**src/rtl/click_rr_arbiter.sv**
```systemverilog
// click_rr_arbiter
//   Round-robin arbiter that shares one 2-phase (transition-signalling) click
//   pipeline among N_CH producers. One token is in flight at a time. A
//   producer is acknowledged only after the pipeline head has acknowledged the
//   forwarded token.
//
//   Optional build macro: CLICK_ARB_SYNC_EN
//     defined   : in_req and out_ack pass through 2-flop synchronizers, so the
//                 click-domain neighbours may be truly asynchronous. This adds
//                 2 cycles to each handshake latency.
//     undefined : in_req and out_ack must be synchronous to clk.
//   in_data/out_data are never synchronized. The 2-phase bundling keeps them
//   stable while a token is pending.
module click_rr_arbiter #(
   parameter int N_CH = 4,
   parameter int DW   = 8,
   parameter int CW   = 16
) (
   input  logic                    clk,
   input  logic                    rst_n,
   input  logic [N_CH-1:0]         in_req,
   output logic [N_CH-1:0]         in_ack,
   input  logic [N_CH*DW-1:0]      in_data,
   output logic                    out_req,
   input  logic                    out_ack,
   output logic [DW-1:0]           out_data,
   output logic [$clog2(N_CH)-1:0] grant_id,
   output logic                    busy,
   output logic [CW-1:0]           xfer_cnt
);

   localparam int IW = $clog2(N_CH);
   // Wide enough to hold last+1+k (at most 2*N_CH-1) without overflow.
   localparam int SW = IW + 2;
   localparam logic [SW-1:0] L_NCH = SW'(N_CH);

   typedef enum logic [1:0] {S_IDLE, S_SEND, S_DONE} state_t;

   state_t          r_state;
   logic [N_CH-1:0] r_in_ack;
   logic            r_out_req;
   logic [DW-1:0]   r_out_data;
   logic [IW-1:0]   r_grant;
   logic [IW-1:0]   r_last;
   logic            r_busy;
   logic [CW-1:0]   r_xfer_cnt;

   logic [N_CH-1:0] w_req;
   logic            w_out_ack;
   logic [N_CH-1:0] w_pend;
   logic [SW-1:0]   w_sum      [N_CH];
   logic [IW-1:0]   w_cand     [N_CH];
   logic [N_CH-1:0] w_rot_pend;
   logic [DW-1:0]   w_ch_data  [N_CH];
   logic [IW-1:0]   w_win;
   logic            w_any;

`ifdef CLICK_ARB_SYNC_EN
   logic [N_CH-1:0] r_req_s1;
   logic [N_CH-1:0] r_req_s2;
   logic            r_ack_s1;
   logic            r_ack_s2;

   // Two-flop synchronizers that bring the asynchronous handshake inputs into clk.
   always_ff @(posedge clk or negedge rst_n) begin
      if (!rst_n) begin
         r_req_s1 <= '0;
         r_req_s2 <= '0;
         r_ack_s1 <= 1'b0;
         r_ack_s2 <= 1'b0;
      end else begin
         r_req_s1 <= in_req;
         r_req_s2 <= r_req_s1;
         r_ack_s1 <= out_ack;
         r_ack_s2 <= r_ack_s1;
      end
   end

   assign w_req     = r_req_s2;
   assign w_out_ack = r_ack_s2;
`else
   assign w_req     = in_req;
   assign w_out_ack = out_ack;
`endif

   // Per-channel pending flags, data slices and the rotated scan order.
   // Slot gi of the rotated view is channel (last + 1 + gi) mod N_CH.
   for (genvar gi = 0; gi < N_CH; gi++) begin : g_chan
      assign w_pend[gi]     = w_req[gi] ^ r_in_ack[gi];
      assign w_ch_data[gi]  = in_data[gi*DW +: DW];
      assign w_sum[gi]      = {2'b00, r_last} + SW'(gi + 1);
      assign w_cand[gi]     = (w_sum[gi] >= L_NCH) ? IW'(w_sum[gi] - L_NCH)
                                                   : IW'(w_sum[gi]);
      assign w_rot_pend[gi] = w_pend[w_cand[gi]];
   end

   // Select the first pending channel after the previous winner.
   always_comb begin
      w_win = '0;
      w_any = 1'b0;
      for (int k = N_CH - 1; k >= 0; k--) begin
         if (w_rot_pend[k]) begin
            w_win = w_cand[k];
            w_any = 1'b1;
         end
      end
   end

   // Handshake FSM: grant and forward, wait for the pipeline ack, then one bubble cycle.
   always_ff @(posedge clk or negedge rst_n) begin
      if (!rst_n) begin
         r_state    <= S_IDLE;
         r_in_ack   <= '0;
         r_out_req  <= 1'b0;
         r_out_data <= '0;
         r_grant    <= '0;
         r_last     <= IW'(N_CH - 1);
         r_busy     <= 1'b0;
         r_xfer_cnt <= '0;
      end else begin
         case (r_state)
            S_IDLE: begin
               if (w_any) begin
                  r_grant    <= w_win;
                  r_out_data <= w_ch_data[w_win];
                  r_out_req  <= ~r_out_req;
                  r_busy     <= 1'b1;
                  r_state    <= S_SEND;
               end
            end
            S_SEND: begin
               // An out_ack toggle outside SEND is never looked at. Only
               // equality while waiting here completes the token.
               if (w_out_ack == r_out_req) begin
                  r_in_ack[r_grant] <= ~r_in_ack[r_grant];
                  r_last            <= r_grant;
                  r_xfer_cnt        <= r_xfer_cnt + CW'(1);
                  r_state           <= S_DONE;
               end
            end
            S_DONE: begin
               // Bubble cycle: the new in_ack is visible before the next arbitration.
               r_busy  <= 1'b0;
               r_state <= S_IDLE;
            end
            default: begin
               r_state <= S_IDLE;
            end
         endcase
      end
   end

   assign in_ack   = r_in_ack;
   assign out_req  = r_out_req;
   assign out_data = r_out_data;
   assign grant_id = r_grant;
   assign busy     = r_busy;
   assign xfer_cnt = r_xfer_cnt;

endmodule

```
**config.mk**
```make
export PLATFORM = asap7
export DESIGN_NAME = click_rr_arbiter
export DESIGN_NICKNAME = d
export VERILOG_FILES = /design/src/rtl/click_rr_arbiter.sv
export SDC_FILE = /design/constraint.sdc
export NUM_CORES = 1
export LEC_CHECK = 0
export BUFFER_PORTS_ARGS = -buffer_cell BUFx4_ASAP7_75t_R
export CORE_ASPECT_RATIO = 1.25
export CORE_MARGIN = 1
export CORE_UTILIZATION = 59
export CORNER = BC
export CTS_BUF_LIST = BUFx4_ASAP7_75t_R BUFx8_ASAP7_75t_R
export DETAILED_ROUTE_END_ITERATION = 8
export PLACE_DENSITY = 0.89
export RECOVER_POWER = 25
export SKIP_LAST_GASP = 1
export SYNTH_ARGS = -nofsm -noshare
export SYNTH_HDL_FRONTEND = slang
export SYNTH_SLANG_ARGS = --single-unit
```
**constraint.sdc**
```tcl
# times in ps, capacitances in fF
create_clock -name clk -period 420 [get_ports clk]
set_input_delay 63 -clock clk [delete_from_list [all_inputs] [get_ports clk]]
set_output_delay 63 -clock clk [all_outputs]
set_load 3 [all_outputs]
```
==> summary.txt, run 1 <==
Place
  • RD Place Congestion: between 0.5 and 0.6
  • DPL Wire Length: about 490 µm
  • Dpl cell area: 42.3 µm²
  • IO Port Bufs: 70

CTS
  • Root Buffer: BUFx4
  • Post-cts sizing count: 0
  • CTS hold repair buffers: 0
  • Clk slew on worst S/H paths: 17 ps
  • CTS tree: done
  • Worst skew pair latency: slightly above 40 ps
  • Post-CTS setup buffers: 0
  • CTS buffer count: 5
  • H-tree depth: 2
  • CTS sink cnt: 36
  • CTS max path bufs: 2

Setup path
  • Crit Reg-Reg Endpoint: xfer_cnt[15]$_DFFE_PN0P_
  • CP Launch Type: register
  • CP max FO: 5
  • Origin of the critical flop-to-flop path: out_req$_DFFE_PN0P_
  • Worst EP required: 449 ps
  • Cells on worst reg2reg path: 6
  • Setup crit end kind: register
  • Kind of critical path: reg2reg
  • R2r setup slk: approximately 170 ps
  • WP data arrival: around 280 ps

Final layout
  • Commonest non-fill, non-tap cell in the layout: BUFx4
  • FILL cells: 270
  • Area growth from synthesis to layout: 31.9%
  • Nets: 374
  • Layout cell share with drive strength beyond 1: 0.381
  • Design area: around 43 µm²
  • Final Util: 0.809
  • Most frequent cells in the layout: BUFx4 (75), INVx1 (46), DFFASRHQNx1 (36), TIEHIx1 (36), NAND2x1 (29)
  • ANT cells: 0

Timing
  • Slew @ Worst Pin: about 120 ps
  • Fin Setup TNS: 0 ps
  • Rel. slew slack: 0.613
  • Max-slew violations: 0
  • Final Cycle Share: 0.587
  • Fin. Hold Viols: 0
  • Final setup viols: 0
  • RSZ-0062 raised after global routing: false
  • Setup Skew: between 2 and 3 ps
  • Hold slack final: 39.0 ps
  • Fmax: ~4.1 GHz
  • Crit path time final: 247 ps

Min path
  • Hold Path Sink: out_data[6]$_DFFE_PN0P_
  • Worst hold start: out_data[6]$_DFFE_PN0P_
  • Hold Crit Class: reg2reg
  • Worst hold path stage count: 1

Floorplan
  • I/O pins: 71
  • Row cnt: 30
  • DIE AREA: just under 90 µm²
  • Initial Util: 0.613
  • Placeable Area: ~53 µm²
  • Die width: 8.66 µm
  • Chip height: 10.3 µm

Power
  • Worst IR drop on VDD: ~6 mV
  • Leakage: between 0.02 and 0.025 µW
  • Total chip power: ~1000 µW
  • Pwr/cell area: around 23000 nW/µm²

Drt
  • DRC Markers: 0
  • M4 routed WL: ~55 µm
  • DRT Wirelength: between 600 and 700 µm
  • Via-to-Cell Ratio: 5.91
  • M3 wire length: approximately 310 µm
  • Final ANT Viol Nets: 0
  • Routed vias: 2342
  • Avg WL per Cell: ~1.6 µm
  • WL M2: 202 µm
  • Initial drt markers: 47
  • Drt pass-1 iters: 3

Job
  • Max_cap viols: 0

Outcome
  • Status: finished, final reports clean

Global routing
  • Largest net degree at the start of global routing: 37
  • GR Util M4: 0.0306
  • Vias in the first global route: between 2000 and 2500
  • Global Route Usage Sum: 0.0900
  • M2 GRT Util: 0.178
  • M3 Usage GRT: 0.183
  • Grt total ovfl: 0
  • Most Used Layer, Global Route: M3
  • First-pass GRT wire length: ~1000 µm

Yosys
  • Post-synthesis register bit count: 36
  • Synth warn: 1
  • Register area share after synthesis: 0.417
  • Cells after Synth: 234
  • Count of cell types in the netlist: 31
  • Syn Area/Cell: between 0.1 and 0.15 µm²
  • Synthesized area: between 30 and 40 µm²
## cells by family (layout without fill, tap and decap cells)
family,Yosys count,count (layout),share of synthesized area
AO/OA/AOI/OAI,42,42,0.151
XOR/XNOR,24,24,0.119
adder cells (fa/ha/maj),1,1,0.00401
buffers and inverters,57,124,0.0869
flip-flops,36,36,0.417
AND/OR/NAND/NOR,73,73,0.221
other,1,36,0.00134
## cell type report
type / count / area (µm²) / share of cell area
timing repair buffer: 70 / 7.12 / 0.165
clock inverter: 1 / 0.0875 / 0.00203
multi-input combinational: 140 / 16.2 / 0.375
tap: 60 / 1.75 / 0.0405
tie: 36 / 1.57 / 0.0365
inverter: 46 / 2.01 / 0.0466
sequential: 36 / 13.6 / 0.316
clock buffer: 7 / 0.787 / 0.0182
## sequential cells by signal (all words and copies together), names as in the netlist
name      count
r_last        2
r_state       2
busy          1
xfer_cnt     16
grant_id      2
in_ack        4
out_req       1
out_data      8
## synth_stat cells
master	count	area, µm²
NAND3x1	8	1.28
AO21x1	11	0.962
OA21x2	5	0.510
MAJx2	1	0.131
OR3x4	2	0.262
XNOR2x1	2	0.350
NOR2x1	11	0.962
OR5x1	3	0.350
BUFx2	9	0.656
OR2x2	2	0.175
XOR2x2	3	0.481
TIEHIx1	1	0.0437
OR2x4	2	0.233
AO221x1	2	0.292
NAND2x1	29	2.54
DFFASRHQNx1	36	13.6
AOI21x1	1	0.117
AO22x1	1	0.131
INVx1	46	2.01
AOI221x1	1	0.204
OR3x1	7	0.612
AOI22x1	8	1.17
OR4x1	1	0.102
OAI21x1	2	0.233
AND2x2	4	0.350
XNOR2x2	19	3.05
OA211x2	10	1.17
OR4x2	1	0.117
OA22x2	1	0.146
AND3x1	3	0.262
BUFx3	2	0.175
## critical path: stages (launching register included)
cell         delay (ps)
DFFASRHQNx1          54
XNOR2x1              23
OR5x1                44
OR5x1                47
OR4x2                39
NOR2x1               12
XNOR2x1              16
## per-layer routing
layer  vias up  share of wire
M7           -              0
M6           0              0
M5           0          0.083
M4          50          0.088
M3         138           0.50
M2        1246           0.32
M1         908              -
## worst max-delay path by stage
stage,startpoint,endpoint,depth (start not counted)
finish,out_req$_DFFE_PN0P_,xfer_cnt[15]$_DFFE_PN0P_,6
global route,out_req$_DFFE_PN0P_,xfer_cnt[15]$_DFFE_PN0P_,6
CTS,out_req$_DFFE_PN0P_,xfer_cnt[15]$_DFFE_PN0P_,6
detailed placement,out_ack,xfer_cnt[15]$_DFFE_PN0P_,7
global placement,out_ack,xfer_cnt[15]$_DFFE_PN0P_,7
floorplan,out_ack,xfer_cnt[15]$_DFFE_PN0P_,6
## power by group
group | switching [µW] | leakage, µW | internal [µW]
clock network | 44.3 | 0.000674 | 46.2
registers | 55.3 | 0.00431 | 215
logic | 332 | 0.0184 | 315
total | 431 | 0.0234 | 576
## stage by stage
step | setup WS [ps] | instances
global route | 166 | 396
global placement | 152 | 388
detailed placement | 150 | 388
finish | 173 | 396
CTS | 173 | 396
floorplan | 175 | 269
No activity file was read; power rests on OpenSTA's default activity.
==> run 2: changes to the inputs <==
Settings changed: ABC_AREA set to 1, CORE_UTILIZATION 59 to 51, PLACE_DENSITY 0.89 to 0.8.
Clock period 420 ps to 220 ps, I/O delays scaled along.
==> run 2 against run 1 <==
  * The run now ends with setup timing unresolved
  * Total power increased to 2.6 times the previous value
  * Combinational power grew to 3.1 times the previous value
  * Critical path depth rose by 7
  * Flip-flop and latch count did not move
  * Area after synthesis rose by 17%
  * Synthesized cell count grew 31%
  * Non-clock buffer count rose by 30
  * Hold slack worse by 20 ps
  * First-iteration DRC count fell by 57%
  * Clock skew rose by 0.12 ps
  * Sequential power grew 64%
  * Cell count grew 29%
  * Largest cell class unchanged
==> summary.txt, run 2 <==
Outcome
  • Status: finished with violations
  • Violated checks: setup timing

Setup path
  • CP max FO: 6
  • Setup crit start: r_last[0]$_DFFE_PN1P_
  • Crit path top cell by count: AOI21x1
  • Cells on worst reg2reg path: 13
  • Kind of critical path: reg2reg
  • Critical path depth: 13
  • WP data arrival: about 260 ps
  • Crit Reg-Reg Endpoint: out_data[2]$_DFFE_PN0P_
  • CP delay by family, top: buffers and inverters
  • Setup crit end kind: register
  • CP peak stage delay: ~51 ps
  • Worst Setup EP: out_data[2]$_DFFE_PN0P_
  • Cell Chain, Critical Path: BUFx3 -> INVx5 -> BUFx6f -> NAND2x2 -> AOI21x1 -> BUFx3 -> NOR2x1 -> OAI21x1 -> AOI21x1 -> BUFx6f -> BUFx12f -> OAI21x1 -> AOI21x1
  • CP Launch Type: register
  • Critical-path top delay cell: DFFASRHQNx1
  • Origin of the critical flop-to-flop path: r_last[0]$_DFFE_PN1P_
  • R2r setup slk: -8 ps
  • Worst EP required: 249 ps
  • WP buf/inv: 6

Place
  • RD Place Congestion: between 0.5 and 0.6
  • Pre-CTS setup slack: -12.6 ps
  • DPL Wire Length: approximately 630 µm
  • IO Port Bufs: 70

Floorplan
  • Placeable Area: slightly above 70 µm²
  • Chip height: 11.7 µm
  • Row cnt: 35
  • Initial Util: 0.527
  • DIE AREA: approximately 110 µm²
  • Die width: between 9 and 10 µm
  • I/O pins: between 70 and 80

Drt
  • Initial drt markers: 20
  • DRT Wirelength: 788 µm
  • Avg WL per Cell: 1.54 µm
  • M3 wire length: 413 µm
  • Via-to-Cell Ratio: a little under 6
  • Routed vias: between 2000 and 3000
  • Final ANT Viol Nets: 0
  • Highest Signal Layer: M5
  • WL M2: between 200 and 300 µm
  • Drt pass-1 iters: 3
  • DRC Markers: 0
  • M4 routed WL: 61 µm

CTS
  • Root Buffer: BUFx4
  • CTS tree: done
  • CTS buffer count: 5
  • Worst skew pair latency: about 42 ps
  • Clk slew on worst S/H paths: ~18 ps
  • H-tree depth: 2
  • CTS max path bufs: 2
  • CTS sink cnt: 36

Power
  • Leakage: 0.0295 µW
  • Flop pwr share: 0.172
  • Comb pwr share: 0.769
  • Sw Pwr: roughly 1300 µW
  • Internal Pwr Total: 1330 µW
  • Worst IR drop on VDD: about 15 mV
  • Total chip power: roughly 2600 µW
  • Switching share of power: 0.486
  • Clk pwr share: 0.060
  • Pwr/cell area: just under 50000 nW/µm²

Final layout
  • Multi-input gate area: between 20 and 25 µm²
  • Max FFs per register: 16
  • FILL cells: between 400 and 500
  • Final Util: 0.725
  • Nets: ~480
  • Register area: around 14 µm²
  • ANT cells: 0
  • Most frequent cells in the layout: BUFx4 (74), INVx1 (63), AOI21x1 (48)
  • Layout cell share with drive strength beyond 1: 0.358
  • Area growth from synthesis to layout: 37.5%
  • Commonest non-fill, non-tap cell in the layout: BUFx4

Timing
  • Final Cycle Share: 1.04
  • Fin. Hold Viols: 0
  • Slew @ Worst Pin: 124 ps
  • Fin Setup TNS: -59.2 ps
  • Setup Skew: between 2 and 3 ps
  • Rel. slew slack: 0.612
  • Crit path time final: roughly 230 ps
  • RSZ-0062 raised after global routing: true
  • Worst setup margin: -8.44 ps
  • Max-slew violations: 0
  • Fmax: around 4.4 GHz
  • Final setup viols: 10

Global routing
  • First-pass GRT wire length: between 1000 and 1500 µm
  • Largest net degree at the start of global routing: 37
  • Grt total ovfl: 0
  • Global Route Usage Sum: 0.0878
  • Vias in the first global route: approximately 2900

Yosys
  • Synth warn: 1
  • Cells after Synth: 307
  • Combinational family with the most area after synthesis: compound AO/OA/AOI/OAI gates
  • FFs w/ async S/R, synth: 1.00
  • Syn Area/Cell: between 0.1 and 0.15 µm²
  • Most used DFF post-synth: DFFASRHQNx1
  • Register area share after synthesis: 0.357
  • XOR/XNOR Fraction of Synth Area: 0.0882
  • Top cells by count, synth: INVx1 (63), AOI21x1 (48), DFFASRHQNx1 (36), NAND2x1 (33), NOR2x1 (28)
  • Top-count cell post-synth: INVx1
  • Post-synthesis register bit count: 36
  • Count of cell types in the netlist: 24
  • Area contributors post-synth: DFFASRHQNx1 (36%), AOI21x1 (15%), NAND2x1 (7.6%)
  • Synthesized area: 38.2 µm²
  • Simple-gate share of the synthesized area: 0.219
  • Post-synthesis adder-cell area fraction: 0
  • Compound-Gate Fraction of Synth Area: 0.233
  • Top cell type's share of synthesized area: 0.357
  • Area leader, netlist: DFFASRHQNx1

Min path
  • Hold Crit Class: in2async

Job
  • Max_cap viols: 0
-- run 2: worst min path at each step --
stage / from / to / slack, ps / cells after the start
after global routing: in_data[30] / out_data[6]$_DFFE_PN0P_ / 21 / 5
final: rst_n / xfer_cnt[15]$_DFFE_PN0P_ / 19 / 2
after global placement: xfer_cnt[11]$_DFFE_PN0P_ / xfer_cnt[11]$_DFFE_PN0P_ / 39 / 1
after floorplan: rst_n / r_last[0]$_DFFE_PN1P_ / 7 / 0
after detailed placement: xfer_cnt[11]$_DFFE_PN0P_ / xfer_cnt[11]$_DFFE_PN0P_ / 40 / 1
after CTS: rst_n / xfer_cnt[15]$_DFFE_PN0P_ / 2 / 1
-- run 2: kinds of logic (layout without fill, tap and decap cells) --
logic type | Yosys count | in the layout
AO/OA/AOI/OAI | 80 | 80
other | 1 | 36
XOR/XNOR | 21 | 21
AND/OR/NAND/NOR | 93 | 93
buffers and inverters | 76 | 175
flip-flops | 36 | 36
-- run 2: metrics by stage --
stage                     area (µm²)  std cells  hold slack (ps)
final                           52.5        511             19.1
after global routing            52.5        511             21.1
after CTS                       52.3        509             1.91
after detailed placement        50.3        492             39.6
after global placement          50.3        492             39.3
after floorplan                 39.8        342             7.21
-- run 2: per-layer routing --
layer,up-vias,track usage
M2,1551,0.170
M6,0,0
M7,-,0
M3,167,0.197
M5,0,0.0323
M1,1180,-
M4,46,0.0254
-- run 2: power groups by stage --
stage / Clock, µW / Sequential [µW] / Combinational [µW]
5_1_grt: 161 / 451 / 2070
6_report: 154 / 444 / 1990
3_5_place_dp: 0 / 454 / 1840
2_1_floorplan: 0 / 444 / 1410
3_3_place_gp: 0 / 452 / 1830
4_1_cts: 154 / 446 / 1980
-- run 2: repair_timing --
item | 4_1_cts | 5_1_grt
hold endpoints to repair | 0 | 1
setup endpoints to repair | 11 | 10
cloned | 2 | 0
setup buffers | 7 | 1
pin swaps | 11 | 8
resized for setup | 15 | 2
hold buffers | 0 | 1
-- run 2: final cells by class --
class | count | area share
Multi-Input combinational cell | 194 | 0.399
Tap cell | 70 | 0.0389
Sequential cell | 36 | 0.260
Inverter | 67 | 0.0597
Tie cell | 36 | 0.0300
Timing Repair Buffer | 100 | 0.199
Clock inverter | 3 | 0.00416
Clock buffer | 5 | 0.00972
